===== src/rtl/execute_stage_pkg.sv =====
// Shared definitions for the execute stage: opcode/condition encodings,
// default widths and operand-packet field positions.
package execute_stage_pkg;

    localparam int unsigned DW_DEF = 16;
    localparam int unsigned RW_DEF = 3;

    typedef enum logic [3:0] {
        OP_ADI  = 4'b0000,
        OP_ADD  = 4'b0001,
        OP_NAND = 4'b0010
    } opcode_e;

    typedef enum logic [1:0] {
        CZ_ALWAYS  = 2'b00,
        CZ_IF_Z    = 2'b01,
        CZ_IF_C    = 2'b10,
        CZ_ILLEGAL = 2'b11
    } cz_e;

    // Packet layout from LSB: cz, dest, opB, opA, opcode.
    localparam int unsigned CZ_LSB   = 0;
    localparam int unsigned DEST_LSB = 2;

    function automatic int unsigned pkt_width(input int unsigned dw, input int unsigned rw);
        return 2 * dw + rw + 6;
    endfunction

    function automatic logic is_legal_op(input logic [3:0] op);
        return (op == OP_ADI) || (op == OP_ADD) || (op == OP_NAND);
    endfunction

endpackage


===== src/rtl/execute_stage_if.sv =====
// Operand-packet input and writeback-packet output of the execute stage.
interface execute_stage_if
    import execute_stage_pkg::*;
#(
    parameter int unsigned DW = DW_DEF,
    parameter int unsigned RW = RW_DEF
);
    localparam int unsigned PW = 2 * DW + RW + 6;

    logic          in_valid;
    logic          in_ready;
    logic [PW-1:0] in_pkt;
    logic          out_valid;
    logic          out_ready;
    logic          out_wr_en;
    logic [RW-1:0] out_dest;
    logic [DW-1:0] out_result;
    logic          out_illegal;
    logic          carry_flag;
    logic          zero_flag;

    modport master (
        output in_valid, in_pkt, out_ready,
        input  in_ready, out_valid, out_wr_en, out_dest, out_result,
               out_illegal, carry_flag, zero_flag
    );

    modport slave (
        input  in_valid, in_pkt, out_ready,
        output in_ready, out_valid, out_wr_en, out_dest, out_result,
               out_illegal, carry_flag, zero_flag
    );

endinterface


===== src/rtl/execute_stage_alu.sv =====
// Combinational ALU for the execute stage: add (ADI/ADD family) and NAND.
module exec_alu
    import execute_stage_pkg::*;
#(
    parameter int unsigned DW = DW_DEF
) (
    input  logic [3:0]    opcode,
    input  logic [DW-1:0] op_a,
    input  logic [DW-1:0] op_b,
    output logic [DW-1:0] result,
    output logic          carry_out,
    output logic          zero_out
);

    logic [DW:0] sum;

    always_comb begin
        sum       = {1'b0, op_a} + {1'b0, op_b};
        result    = '0;
        carry_out = 1'b0;
        case (opcode)
            OP_ADI, OP_ADD: begin
                result    = sum[DW-1:0];
                carry_out = sum[DW];
            end
            OP_NAND: result = ~(op_a & op_b);
            default: ;
        endcase
        zero_out = (result == '0);
    end

endmodule


===== src/rtl/execute_stage.sv =====
// Execute stage: ALU, conditional execution against the owned C/Z flags,
// and a single registered writeback slot with valid/ready and flush.
module execute_stage
    import execute_stage_pkg::*;
#(
    parameter int unsigned DW = DW_DEF,
    parameter int unsigned RW = RW_DEF
) (
    input  logic            clk,
    input  logic            rst_n,
    input  logic            flush,
    execute_stage_if.slave  bus
);

    localparam int unsigned PW = 2 * DW + RW + 6;

    logic [3:0]    opcode;
    logic [DW-1:0] op_a;
    logic [DW-1:0] op_b;
    logic [RW-1:0] dest;
    logic [1:0]    cz;

    assign opcode = bus.in_pkt[PW-1 -: 4];
    assign op_a   = bus.in_pkt[2*DW+RW+1 -: DW];
    assign op_b   = bus.in_pkt[DW+RW+1 -: DW];
    assign dest   = bus.in_pkt[DEST_LSB +: RW];
    assign cz     = bus.in_pkt[CZ_LSB +: 2];

    logic [DW-1:0] alu_result;
    logic          alu_carry;
    logic          alu_zero;

    exec_alu #(.DW(DW)) u_alu (
        .opcode    (opcode),
        .op_a      (op_a),
        .op_b      (op_b),
        .result    (alu_result),
        .carry_out (alu_carry),
        .zero_out  (alu_zero)
    );

    logic          out_valid_q, out_valid_d;
    logic          out_wr_en_q, out_wr_en_d;
    logic [RW-1:0] out_dest_q, out_dest_d;
    logic [DW-1:0] out_result_q, out_result_d;
    logic          out_illegal_q, out_illegal_d;
    logic          carry_q, carry_d;
    logic          zero_q, zero_d;

    logic in_ready;
    logic accept;
    logic illegal;
    logic cond_ok;
    logic execute;

    assign in_ready = !flush && (!out_valid_q || bus.out_ready);
    assign accept   = bus.in_valid && in_ready;

    // ADI ignores cz, so cz=11 is only illegal for the conditional families.
    always_comb begin
        illegal = !is_legal_op(opcode) || ((opcode != OP_ADI) && (cz == CZ_ILLEGAL));
        cond_ok = 1'b1;
        if (opcode != OP_ADI) begin
            case (cz)
                CZ_IF_C: cond_ok = carry_q;
                CZ_IF_Z: cond_ok = zero_q;
                default: cond_ok = 1'b1;
            endcase
        end
        execute = !illegal && cond_ok;
    end

    always_comb begin
        out_valid_d   = out_valid_q;
        out_wr_en_d   = out_wr_en_q;
        out_dest_d    = out_dest_q;
        out_result_d  = out_result_q;
        out_illegal_d = out_illegal_q;
        carry_d       = carry_q;
        zero_d        = zero_q;
        if (flush) begin
            out_valid_d = 1'b0;
        end else if (accept) begin
            out_valid_d   = 1'b1;
            out_wr_en_d   = execute;
            out_dest_d    = dest;
            out_result_d  = execute ? alu_result : '0;
            out_illegal_d = illegal;
            if (execute) begin
                zero_d = alu_zero;
                if (opcode != OP_NAND) carry_d = alu_carry;
            end
        end else if (bus.out_ready) begin
            out_valid_d = 1'b0;
        end
    end

    always_ff @(posedge clk or negedge rst_n) begin
        if (!rst_n) begin
            out_valid_q   <= 1'b0;
            out_wr_en_q   <= 1'b0;
            out_dest_q    <= '0;
            out_result_q  <= '0;
            out_illegal_q <= 1'b0;
            carry_q       <= 1'b0;
            zero_q        <= 1'b0;
        end else begin
            out_valid_q   <= out_valid_d;
            out_wr_en_q   <= out_wr_en_d;
            out_dest_q    <= out_dest_d;
            out_result_q  <= out_result_d;
            out_illegal_q <= out_illegal_d;
            carry_q       <= carry_d;
            zero_q        <= zero_d;
        end
    end

    assign bus.in_ready    = in_ready;
    assign bus.out_valid   = out_valid_q;
    assign bus.out_wr_en   = out_wr_en_q;
    assign bus.out_dest    = out_dest_q;
    assign bus.out_result  = out_result_q;
    assign bus.out_illegal = out_illegal_q;
    assign bus.carry_flag  = carry_q;
    assign bus.zero_flag   = zero_q;

endmodule


===== src/flat_wrapper.sv =====
// flat-port wrapper written by rule: the top's interface ports become plain ports
module execute_stage_flat import execute_stage_pkg::*;
#(
    parameter int unsigned DW = DW_DEF,
    parameter int unsigned RW = RW_DEF
)
  (clk, rst_n, flush, bus_in_valid, bus_in_pkt, bus_out_ready, bus_in_ready, bus_out_valid, bus_out_wr_en, bus_out_dest, bus_out_result, bus_out_illegal, bus_carry_flag, bus_zero_flag);
  execute_stage_if #(.DW(DW), .RW(RW)) bus_i ();
  input  logic clk;
  input  logic rst_n;
  input  logic flush;
  input wire logic [$bits(bus_i.in_valid)-1:0] bus_in_valid;
  input wire logic [$bits(bus_i.in_pkt)-1:0] bus_in_pkt;
  input wire logic [$bits(bus_i.out_ready)-1:0] bus_out_ready;
  output wire logic [$bits(bus_i.in_ready)-1:0] bus_in_ready;
  output wire logic [$bits(bus_i.out_valid)-1:0] bus_out_valid;
  output wire logic [$bits(bus_i.out_wr_en)-1:0] bus_out_wr_en;
  output wire logic [$bits(bus_i.out_dest)-1:0] bus_out_dest;
  output wire logic [$bits(bus_i.out_result)-1:0] bus_out_result;
  output wire logic [$bits(bus_i.out_illegal)-1:0] bus_out_illegal;
  output wire logic [$bits(bus_i.carry_flag)-1:0] bus_carry_flag;
  output wire logic [$bits(bus_i.zero_flag)-1:0] bus_zero_flag;
  assign bus_i.in_valid = bus_in_valid;
  assign bus_i.in_pkt = bus_in_pkt;
  assign bus_i.out_ready = bus_out_ready;
  assign bus_in_ready = bus_i.in_ready;
  assign bus_out_valid = bus_i.out_valid;
  assign bus_out_wr_en = bus_i.out_wr_en;
  assign bus_out_dest = bus_i.out_dest;
  assign bus_out_result = bus_i.out_result;
  assign bus_out_illegal = bus_i.out_illegal;
  assign bus_carry_flag = bus_i.carry_flag;
  assign bus_zero_flag = bus_i.zero_flag;
  execute_stage #(.DW(DW), .RW(RW)) u_core (.clk(clk), .rst_n(rst_n), .flush(flush), .bus(bus_i));
endmodule

===== config.mk =====
export PLATFORM = ihp-sg13g2
export DESIGN_NAME = execute_stage_flat
export DESIGN_NICKNAME = d
export VERILOG_FILES = /design/src/rtl/execute_stage_pkg.sv /design/src/rtl/execute_stage_if.sv /design/src/rtl/execute_stage_alu.sv /design/src/rtl/execute_stage.sv /design/src/flat_wrapper.sv
export SDC_FILE = /design/constraint.sdc
export NUM_CORES = 1
export LEC_CHECK = 0
export ABC_AREA = 1
export BUFFER_PORTS_ARGS = -buffer_cell sg13g2_buf_2
export CAP_MARGIN = 40
export CELL_PAD_IN_SITES_DETAIL_PLACEMENT = 2
export CELL_PAD_IN_SITES_GLOBAL_PLACEMENT = 2
export CORE_MARGIN = 17
export CORE_UTILIZATION = 29
export DETAILED_ROUTE_END_ITERATION = 6
export PLACE_DENSITY = 0.9
export SLEW_MARGIN = 5
export SYNTH_ARGS = -nofsm -noshare
export SYNTH_HDL_FRONTEND = slang
export SYNTH_SLANG_ARGS = --single-unit

===== constraint.sdc =====
create_clock -name clk -period 2.2 [get_ports clk]
set_input_delay 0.22 -clock clk [delete_from_list [all_inputs] [get_ports clk]]
set_output_delay 0.22 -clock clk [all_outputs]
set_load 0.005 [all_outputs]

==> results of run 1 <==
## through the flow
| step | cells | power [mW] |
|---|---|---|
| floorplan | 266 | 0.724 |
| global placement | 347 | 0.797 |
| detailed placement | 347 | 0.805 |
| CTS | 352 | 0.976 |
| global route | 376 | 1.04 |
| finish | 376 | 0.997 |
## report_power, final
part | total [mW] | internal (mW) | switching [mW]
clock network | 0.176 | 0.0839 | 0.0918
registers | 0.618 | 0.611 | 0.00704
logic | 0.203 | 0.0960 | 0.107
## path summary, 6_finish.rpt
kind | start | end | slack, ps
max | bus_in_pkt[5] | u_core.bus.zero_flag | 80
min reg2reg | u_core.bus.out_illegal | u_core.bus.out_illegal | 300
min | flush | u_core.bus.out_valid | 150
max in group asynchronous | rst_n | u_core.bus.zero_flag | 1680
min in group asynchronous | rst_n | u_core.bus.out_result[0] | 210
max reg2reg | u_core.bus.out_valid | u_core.bus.zero_flag | 280
## area by class of cell
type	count	area share [%]
multi-input combinational	208	43.7
inverter	30	3.86
clock buffer	5	1.72
timing repair buffer	109	22.9
sequential	24	27.8
## cell families (layout without fill, tap and decap cells)
kind of cell / count (synthesis) / after routing
AND/OR/NAND/NOR: 155 / 155
buffers and inverters: 34 / 144
multiplexers: 3 / 3
AO/OA/AOI/OAI: 45 / 45
XOR/XNOR: 5 / 5
flip-flops: 24 / 24
## synth_stat cells (all sizes together)
master  instances  area share [%]
nand3b          1            0.39
nor2b           9             2.5
a21oi           9             2.5
mux2            3             1.7
and2            2            0.56
inv            30             5.1
buf             4            0.96
or2             6             1.7
a22oi           4             1.3
o21ai          29             8.2
xor2            5             2.3
nand2b          4             1.5
a21o            3             1.2
dfrbpq         24              37
nor3            3             1.1
nand3          21             5.9
nor4            1            0.34
nor2           18             4.3
nand2          90              22
## per-layer routing
layer   vias up  track usage (%)
Metal2      903             15.1
Metal1     1092                -
Metal4        0                0
Metal5        -                0
Metal3        6             9.59
## cells in the final DEF (no fill, tap or decap)
master,count
nand2_1,75
buf_2,68
buf_1,39
inv_1,30
o21ai_1,29
dfrbpq_1,24
nand3_1,21
nor2_1,16
nand2_2,15
a21oi_1,9
nor2b_1,9
xor2_1,5
or2_1,5
buf_4,5
a22oi_1,4
a21o_1,3
mux2_1,3
nor2_2,2
nand2b_1,2
nand2b_2,2
and2_1,2
nor3_1,2
nor3_2,1
nand3b_1,1
or2_2,1
nor4_1,1
buf_8,1
buf_16,1
## sequential cells by signal, indices dropped and copies added (netlist names)
| name | flops |
|---|---|
| u_core.bus.out_result | 16 |
| u_core.bus.out_dest | 3 |
| u_core.bus.carry_flag | 1 |
| u_core.bus.out_illegal | 1 |
| u_core.bus.out_valid | 1 |
| u_core.bus.out_wr_en | 1 |
| u_core.bus.zero_flag | 1 |
## what timing repair did
action                     in CTS  in global routing
setup buffers                   0                 24
hold endpoints to repair        0                  0
setup endpoints to repair       0                  4
gates resized for setup         0                  3
==> flow_summary.toml, run 1 <==
[sta]
finClkSkew_ps = 6.73
hold_viol_final = 0
hold_ws_ps = 149
rsz0062_at_grt = "true"
slew_violations = 0
fanout_violations = 0
worst_slack_ps = 77.7
fin_crit_ps = 2120
maxSlewHeadroom_pct = 90.6
tns_ps = 0
fmax_ghz = 0.471
setup_viol = 0
worst_pin_slew_ps = 236
finalCritPeriodShare_pct = 96.5

[yosys]
synth_cell_type_count = 25
synth_seq_cells = 24
syn_area_um2 = 3220
synth_compound_area_share_pct = 13.2
synth-seq-area-share_pct = 36.5
synth_comb_area_leader = "simple AND/OR/NAND/NOR gates"
yosys.area_share.simple_pct = 40.3
syn_area_per_cell_um2 = 12.1
syn_nets = 312
netlist_instances = 266
yosys_warnings = 1
synth_xor_xnor_area_share_pct = 2.25
synthMuxAreaShare_pct = 1.69

[setup_path]
worst-path-max-fanout = 3
crit_family = "simple AND/OR/NAND/NOR gates"
critPathMaxStageDelay_ps = 170
endpoint_kind = "register"
criticalPathCategory = "in -> reg"
reg2reg_depth = 18
arrival_ps = 2200
path_common_cell = "nand2_2"
path_buf_inv = 1
required_ps = 2270
start_kind = "primary input"
crit_slowest_cell = "nand3_1"
crit_cells = 25

[cells_and_area]
nNetsFinal = 424
final_util_pct = 39.6
antenna_cells = 0
multi_input_area_um2 = 1850
drive_above_1_share_pct = 25.5
fin_area_um2 = 4230
fill_cells = 801
register_area_um2 = 1180
areaGrowthSynthToFinish_pct = 31.4

[global_route]
grt_pass1_wl_um = 13600
grt_usage_pct = 6.00
antenna_found_initial = 0
gr-total-overflow = 0
grt_max_degree = 9
grt_pass1_vias = 2115

[clock_tree]
cts.hold.buffers_added = 0
clock_sinks = 24
worstSkewPairLatency_ps = 190
clock-root-buffer = "buf_4"
clkTransAtPathRegs_ps = 50
cts_tree = "built"
numCtsBuffers = 5
clockBufferDepth = 2
cts_max_level = 2

[routing]
wire_per_inst_um = 24.4
dr_wl_metal4_um = 17
via_per_inst = 5.32
drc_errors = 0
drt_wl_total_um = 9190
dr_wl_metal3_um = 3990
firstDrtPassIters = 4
metal2_length_um = 5170
drt_iter0_drc = 89
top_layer_used = "Metal4"
dr_total_vias = 2001
ant_nets = 0

[die]
num_rows = 27
dieArea_um2 = 19400
die_w_um = 139
ios = 71
coreArea_um2 = 10700
initial_core_util_pct = 30.2
tap_cells = 0
die_h_um = 139

[place]
dpl_cell_area_um2 = 3930
dp_hpwl_um = 7340
gp_congestion = 0.489
post-place-ws_ps = -91.8
io_buffers = 70

[power]
p_per_area_nw_per_um2 = 236
ir_worst_vdd_v = 0.00325
leakage_nw = 406

[run]
cap_violations = 0

[hold_path]
min_path_cells = 2
hold_path.class = "in -> reg"

[status]
status = "finished, final reports clean"
Power figures use the tool's default switching activity.
==> run 2: changes to the inputs <==
--- a/config.mk
+++ b/config.mk
@@ -14,6 +14,7 @@
 export CORE_UTILIZATION = 29
 export DETAILED_ROUTE_END_ITERATION = 6
 export PLACE_DENSITY = 0.9
+export SKIP_CTS_REPAIR_TIMING = 1
 export SLEW_MARGIN = 5
 export SYNTH_ARGS = -nofsm -noshare
 export SYNTH_HDL_FRONTEND = slang
==> constraint.sdc (replaced) <==
create_clock -name clk -period 2.2 [get_ports clk]
set_input_delay 0.44 -clock clk [delete_from_list [all_inputs] [get_ports clk]]
set_output_delay 0.44 -clock clk [all_outputs]
set_load 0.005 [all_outputs]
==> run 2 against run 1 <==
The flow now finishes with violations (setup timing). Critical path type unchanged. Critical endpoint unchanged. Routed wire length rose by 5.7%. Clock power barely moved. Sequential cell count did not move.
==> flow_summary.toml, run 2 (same netlist as run 1, synthesis figures left out) <==
[sta]
fmax_ghz = 0.453
maxSlewHeadroom_pct = 91.0
hold_viol_final = 0
worst_pin_slew_ps = 226
fin_crit_ps = 2210
tns_ps = -8.21
worst_slack_ps = -8.21
slew_violations = 0
finClkSkew_ps = 4.23
rsz0062_at_grt = "true"
finalCritPeriodShare_pct = 100
hold_ws_ps = 287
fanout_violations = 0
setup_viol = 1

[clock_tree]
clock-root-buffer = "buf_4"
clkTransAtPathRegs_ps = 40
cts_max_level = 2
numCtsBuffers = 5
clockBufferDepth = 2
cts_tree = "built"
clock_sinks = 24
worstSkewPairLatency_ps = 200

[global_route]
grt_pass1_vias = 2223
antenna_found_initial = 0
grt_pass1_wl_um = 14700
grt_usage_pct = 6.56
grt_max_degree = 9
gr-total-overflow = 0

[die]
die_w_um = 139
dieArea_um2 = 19400
initial_core_util_pct = 30.2
die_h_um = 139
tap_cells = 0
num_rows = 27
coreArea_um2 = 10700
ios = 71

[power]
p_per_area_nw_per_um2 = 234
p_total_mw = 1.01
leakage_nw = 405
ir_worst_vdd_v = 0.00774

[place]
io_buffers = 70
dpl_cell_area_um2 = 4040
gp_congestion = 0.484
dp_hpwl_um = 8070

[setup_path]
arrival_ps = 2290
worst-path-max-fanout = 3
start_kind = "primary input"
required_ps = 2280
endpoint_kind = "register"
criticalPathCategory = "in -> reg"

[cells_and_area]
drive_above_1_share_pct = 27.2
final_cell_mix = "nand2_1, buf_2, buf_1"
register_area_um2 = 1180
nNetsFinal = 430
final_util_pct = 40.5
largest_reg_flops = 16
fill_cells = 784
fin_area_um2 = 4320
antenna_cells = 0
areaGrowthSynthToFinish_pct = 34.1
layout.cells.most_common = "nand2_1"
multi_input_area_um2 = 1880

[routing]
ant_nets = 0
drc_errors = 0
dr_wl_metal4_um = 68
drt_iter0_drc = 91
drt_wl_total_um = 9710
metal2_length_um = 5490
dr_total_vias = 2073
firstDrtPassIters = 4
wire_per_inst_um = 25.4
via_per_inst = 5.43
dr_wl_metal3_um = 4160

[hold_path]
hold_path.class = "reg -> reg"

[status]
status = "complete, but fails checks"
violations = "setup timing"

[run]
cap_violations = 0
## run 2: changes by cell type in the layout (fill, tap and decap cells not counted)
| cell | before | now |
|---|---|---|
| a21oi_1 | 9 | 7 |
| a21oi_2 | 0 | 2 |
| buf_1 | 39 | 44 |
| buf_8 | 1 | 2 |
| nand2_1 | 75 | 72 |
| nand2_2 | 15 | 18 |
| nor2_1 | 16 | 15 |
| nor2_2 | 2 | 3 |
| nor2b_1 | 9 | 8 |
| nor2b_2 | 0 | 1 |
## run 2: layer usage
| metal | vias up | global-route usage [%] | share of wire (%) |
|---|---|---|---|
| Metal5 | - | 0 | 0 |
| Metal4 | 0 | 0 | 0.70 |
| Metal3 | 15 | 10.0 | 43 |
| Metal2 | 950 | 17.1 | 56 |
| Metal1 | 1108 | - | - |
## run 2: cell type report
class,count,area share (%)
clock buffers,5,1.68
repair buffers,115,23.8
flip-flops and latches,24,27.2
inverters,30,3.78
multi-input cells,208,43.5
## run 2: worst paths after layout
check,start,end,slack [ps],cells past startpoint
max,bus_in_pkt[5],u_core.bus.zero_flag,-8,26
min,u_core.bus.out_illegal,u_core.bus.out_illegal,290,2
max reg2reg,u_core.bus.out_valid,u_core.bus.zero_flag,410,18
min reg2reg,u_core.bus.out_illegal,u_core.bus.out_illegal,290,2
max in group asynchronous,rst_n,u_core.bus.out_result[10],1230,3
min in group asynchronous,rst_n,u_core.bus.out_valid,430,1
## run 2: critical path: stages
cell and delay [ps]:
buf_16 50, nand2_2 60, o21ai_1 140, nand2_2 80, nand2_2 40, nand2_2 60
nand2_2 40, nand2_2 50, nand2_2 40, nand2_2 60, nand2_2 40, nand3_1 110
nand2_2 60, nand3_1 130, nand2_2 70, nand3_1 150, nand2_2 80, buf_1 100
nand3_1 110, nand2_2 60, nor2_2 50, nor2b_2 60, nand2_1 70, nor2_2 60
nand2_1 50, nand2_1 30
## run 2: report_power, final
group	switching [mW]	internal [mW]	total (mW)
clock network	0.0947	0.0839	0.179
registers	0.00798	0.611	0.619
logic	0.113	0.0981	0.211
## run 2: stage by stage
| stage | worst slack [ps] | instances |
|---|---|---|
| detailed placement | -184 | 361 |
| floorplan | 109 | 266 |
| finish | -8.21 | 382 |
| CTS | 13.5 | 366 |
| global placement | -32.9 | 361 |
| global route | -239 | 382 |
==> run 3: changes to the inputs <==
--- a/config.mk
+++ b/config.mk
@@ -11,11 +11,12 @@
 export CELL_PAD_IN_SITES_DETAIL_PLACEMENT = 2
 export CELL_PAD_IN_SITES_GLOBAL_PLACEMENT = 2
 export CORE_MARGIN = 17
-export CORE_UTILIZATION = 29
+export CORE_UTILIZATION = 30
 export DETAILED_ROUTE_END_ITERATION = 6
-export PLACE_DENSITY = 0.9
+export PLACE_DENSITY_LB_ADDON = 0.1
 export SKIP_CTS_REPAIR_TIMING = 1
 export SLEW_MARGIN = 5
 export SYNTH_ARGS = -nofsm -noshare
 export SYNTH_HDL_FRONTEND = slang
+export SYNTH_HIERARCHICAL = 1
 export SYNTH_SLANG_ARGS = --single-unit
==> run 3 against run 2 <==
The run now ends clean. Synthesized area rose by 7.1%. Non-clock buffer count rose by 11. Critical path depth decreased by 1. Global-route usage decreased by 0.63 points. Core utilization is 1.8 points higher. Maximum frequency grew 1.1%. Sequential power up 0.6%.
==> flow_summary.toml, run 3 <==
[sta]
tns_ps = 0
setup_viol = 0
finalCritPeriodShare_pct = 99.3
maxSlewHeadroom_pct = 89.9
finClkSkew_ps = 3.05
rsz0062_at_grt = "true"
fanout_violations = 0
hold_ws_ps = 300
worst_slack_ps = 15.1
fmax_ghz = 0.458
hold_viol_final = 0
slew_violations = 0
fin_crit_ps = 2180
worst_pin_slew_ps = 254

[setup_path]
required_ps = 2260
worst-path-max-fanout = 3
arrival_ps = 2250
start_kind = "primary input"
endpoint_kind = "register"
criticalPathCategory = "in -> reg"

[die]
die_w_um = 141
coreArea_um2 = 10900
dieArea_um2 = 19900
die_h_um = 141
initial_core_util_pct = 31.7
ios = 71
tap_cells = 0
num_rows = 27

[routing]
drt_wl_total_um = 8790
dr_total_vias = 2150
drc_errors = 0
wire_per_inst_um = 20.9
via_per_inst = 5.12
firstDrtPassIters = 4
ant_nets = 0
drt_iter0_drc = 66

[yosys]
synth_cell_type_count = 27
syn_nets = 341
yosysTopAreaCell = "dfrbpq_1"
synth_ff_type = "dfrbpq_1"
synth_common_cells = "nand2_1, inv_1, o21ai_1, dfrbpq_1, nand3_1"
synth_top_cell_area_share_pct = 34.1
synth_seq_cells = 24
yosysMostFrequentCell = "nand2_1"
synth-seq-area-share_pct = 34.1
yosys-top-cells-area = "dfrbpq_1, nand2_1, o21ai_1, inv_1, nand3_1"
yosys_warnings = 5
syn_area_um2 = 3450
syn_area_per_cell_um2 = 11.7
netlist_instances = 295

[cells_and_area]
final_util_pct = 42.2
final_cell_mix = "nand2_1, buf_2, buf_1"
largest_reg_flops = 16
fin_area_um2 = 4590
stdcell_count = 420
nNetsFinal = 468
layout.cells.most_common = "nand2_1"
antenna_cells = 0
areaGrowthSynthToFinish_pct = 33.1
drive_above_1_share_pct = 26.4

[status]
status = "finished, final reports clean"

[place]
gp_congestion = 0.483
dpl_cell_area_um2 = 4310
dp_hpwl_um = 7480
post-place-cells = 403
post-place-ws_ps = -207
io_buffers = 70

[power]
p_total_mw = 1.04
p_per_area_nw_per_um2 = 226
leakage_nw = 400
ir_worst_vdd_v = 0.00334

[clock_tree]
clock_sinks = 24
clkTransAtPathRegs_ps = 40
cts_max_level = 2
clock-root-buffer = "buf_4"
clockBufferDepth = 2
worstSkewPairLatency_ps = 190
numCtsBuffers = 5
cts_tree = "built"

[run]
cap_violations = 0

[global_route]
grt_usage_pct = 5.93
grt_pass1_vias = 2380
antenna_found_initial = 0
grt_max_degree = 9
grt_pass1_wl_um = 13900
gr-total-overflow = 0

[hold_path]
hold_path.class = "reg -> reg"
[run 3: cell count changes after synthesis, moves of 4 or more]
cell	change
nor2_1	-4
inv_1	+11
nor2b_1	-8
nand2_1	+14
or2_1	+4
[run 3: cells by family (layout without fill, tap and decap cells)]
kind of cell / count (synthesis) / count (layout) / synth area share [%]
multiplexers: 3 / 3 / 1.58
AO/OA/AOI/OAI: 46 / 46 / 12.3
AND/OR/NAND/NOR: 169 / 169 / 40.5
flip-flops: 24 / 24 / 34.1
XOR/XNOR: 4 / 4 / 1.68
buffers and inverters: 49 / 174 / 9.89
[run 3: layout make-up]
type / count / area, µm²
Multi-Input combinational cell: 222 / 1980
Inverter: 43 / 249
Sequential cell: 24 / 1180
Fill cell: 803 / 6280
Timing Repair Buffer: 126 / 1110
Clock buffer: 5 / 72.6
[run 3: routing by layer]
layer | routed length (µm) | part of all wire [%] | up-vias | track usage [%]
Metal2 | 5060 | 58 | 946 | 15.0
Metal5 | 0 | 0 | - | 0
Metal3 | 3700 | 42 | 5 | 9.33
Metal1 | - | - | 1199 | -
Metal4 | 29 | 0.33 | 0 | 0
[run 3: power breakdown]
| part | internal (mW) | total, mW | switching [mW] |
|---|---|---|---|
| Clock | 0.0838 | 0.174 | 0.0896 |
| Combinational | 0.116 | 0.242 | 0.126 |
| Sequential | 0.616 | 0.623 | 0.00708 |
[run 3: final timing paths]
path                                          start                        to  slack, ps  cells past startpoint
min reg2reg                u_core/bus.out_result[1]  u_core/bus.out_result[1]        300                      2
min                        u_core/bus.out_result[1]  u_core/bus.out_result[1]        300                      2
min in group asynchronous                     rst_n    u_core/bus.out_dest[1]        450                      1
max                                  bus_in_pkt[21]      u_core/bus.zero_flag         20                     25
max reg2reg                    u_core/bus.out_valid  u_core/bus.out_result[7]       1020                      8
max in group asynchronous                     rst_n  u_core/bus.out_result[6]       1240                      3
[run 3: worst max-delay path: stages]
cell	delay, ps
buf_16	50
nand2_2	50
o21ai_1	130
nand2_2	80
nand2_2	40
nand2_2	50
nand2_2	40
nand2_2	50
nand3_1	60
nand3_1	120
nand2_2	60
nand3_1	110
nand2_2	60
nand3_1	130
nand2_2	80
nand3_1	90
nand2_1	60
nand2_2	50
nor2b_2	90
nor2b_2	60
nand2_2	60
nor2_2	60
nor2b_2	110
nand2_2	50
o21ai_1	40
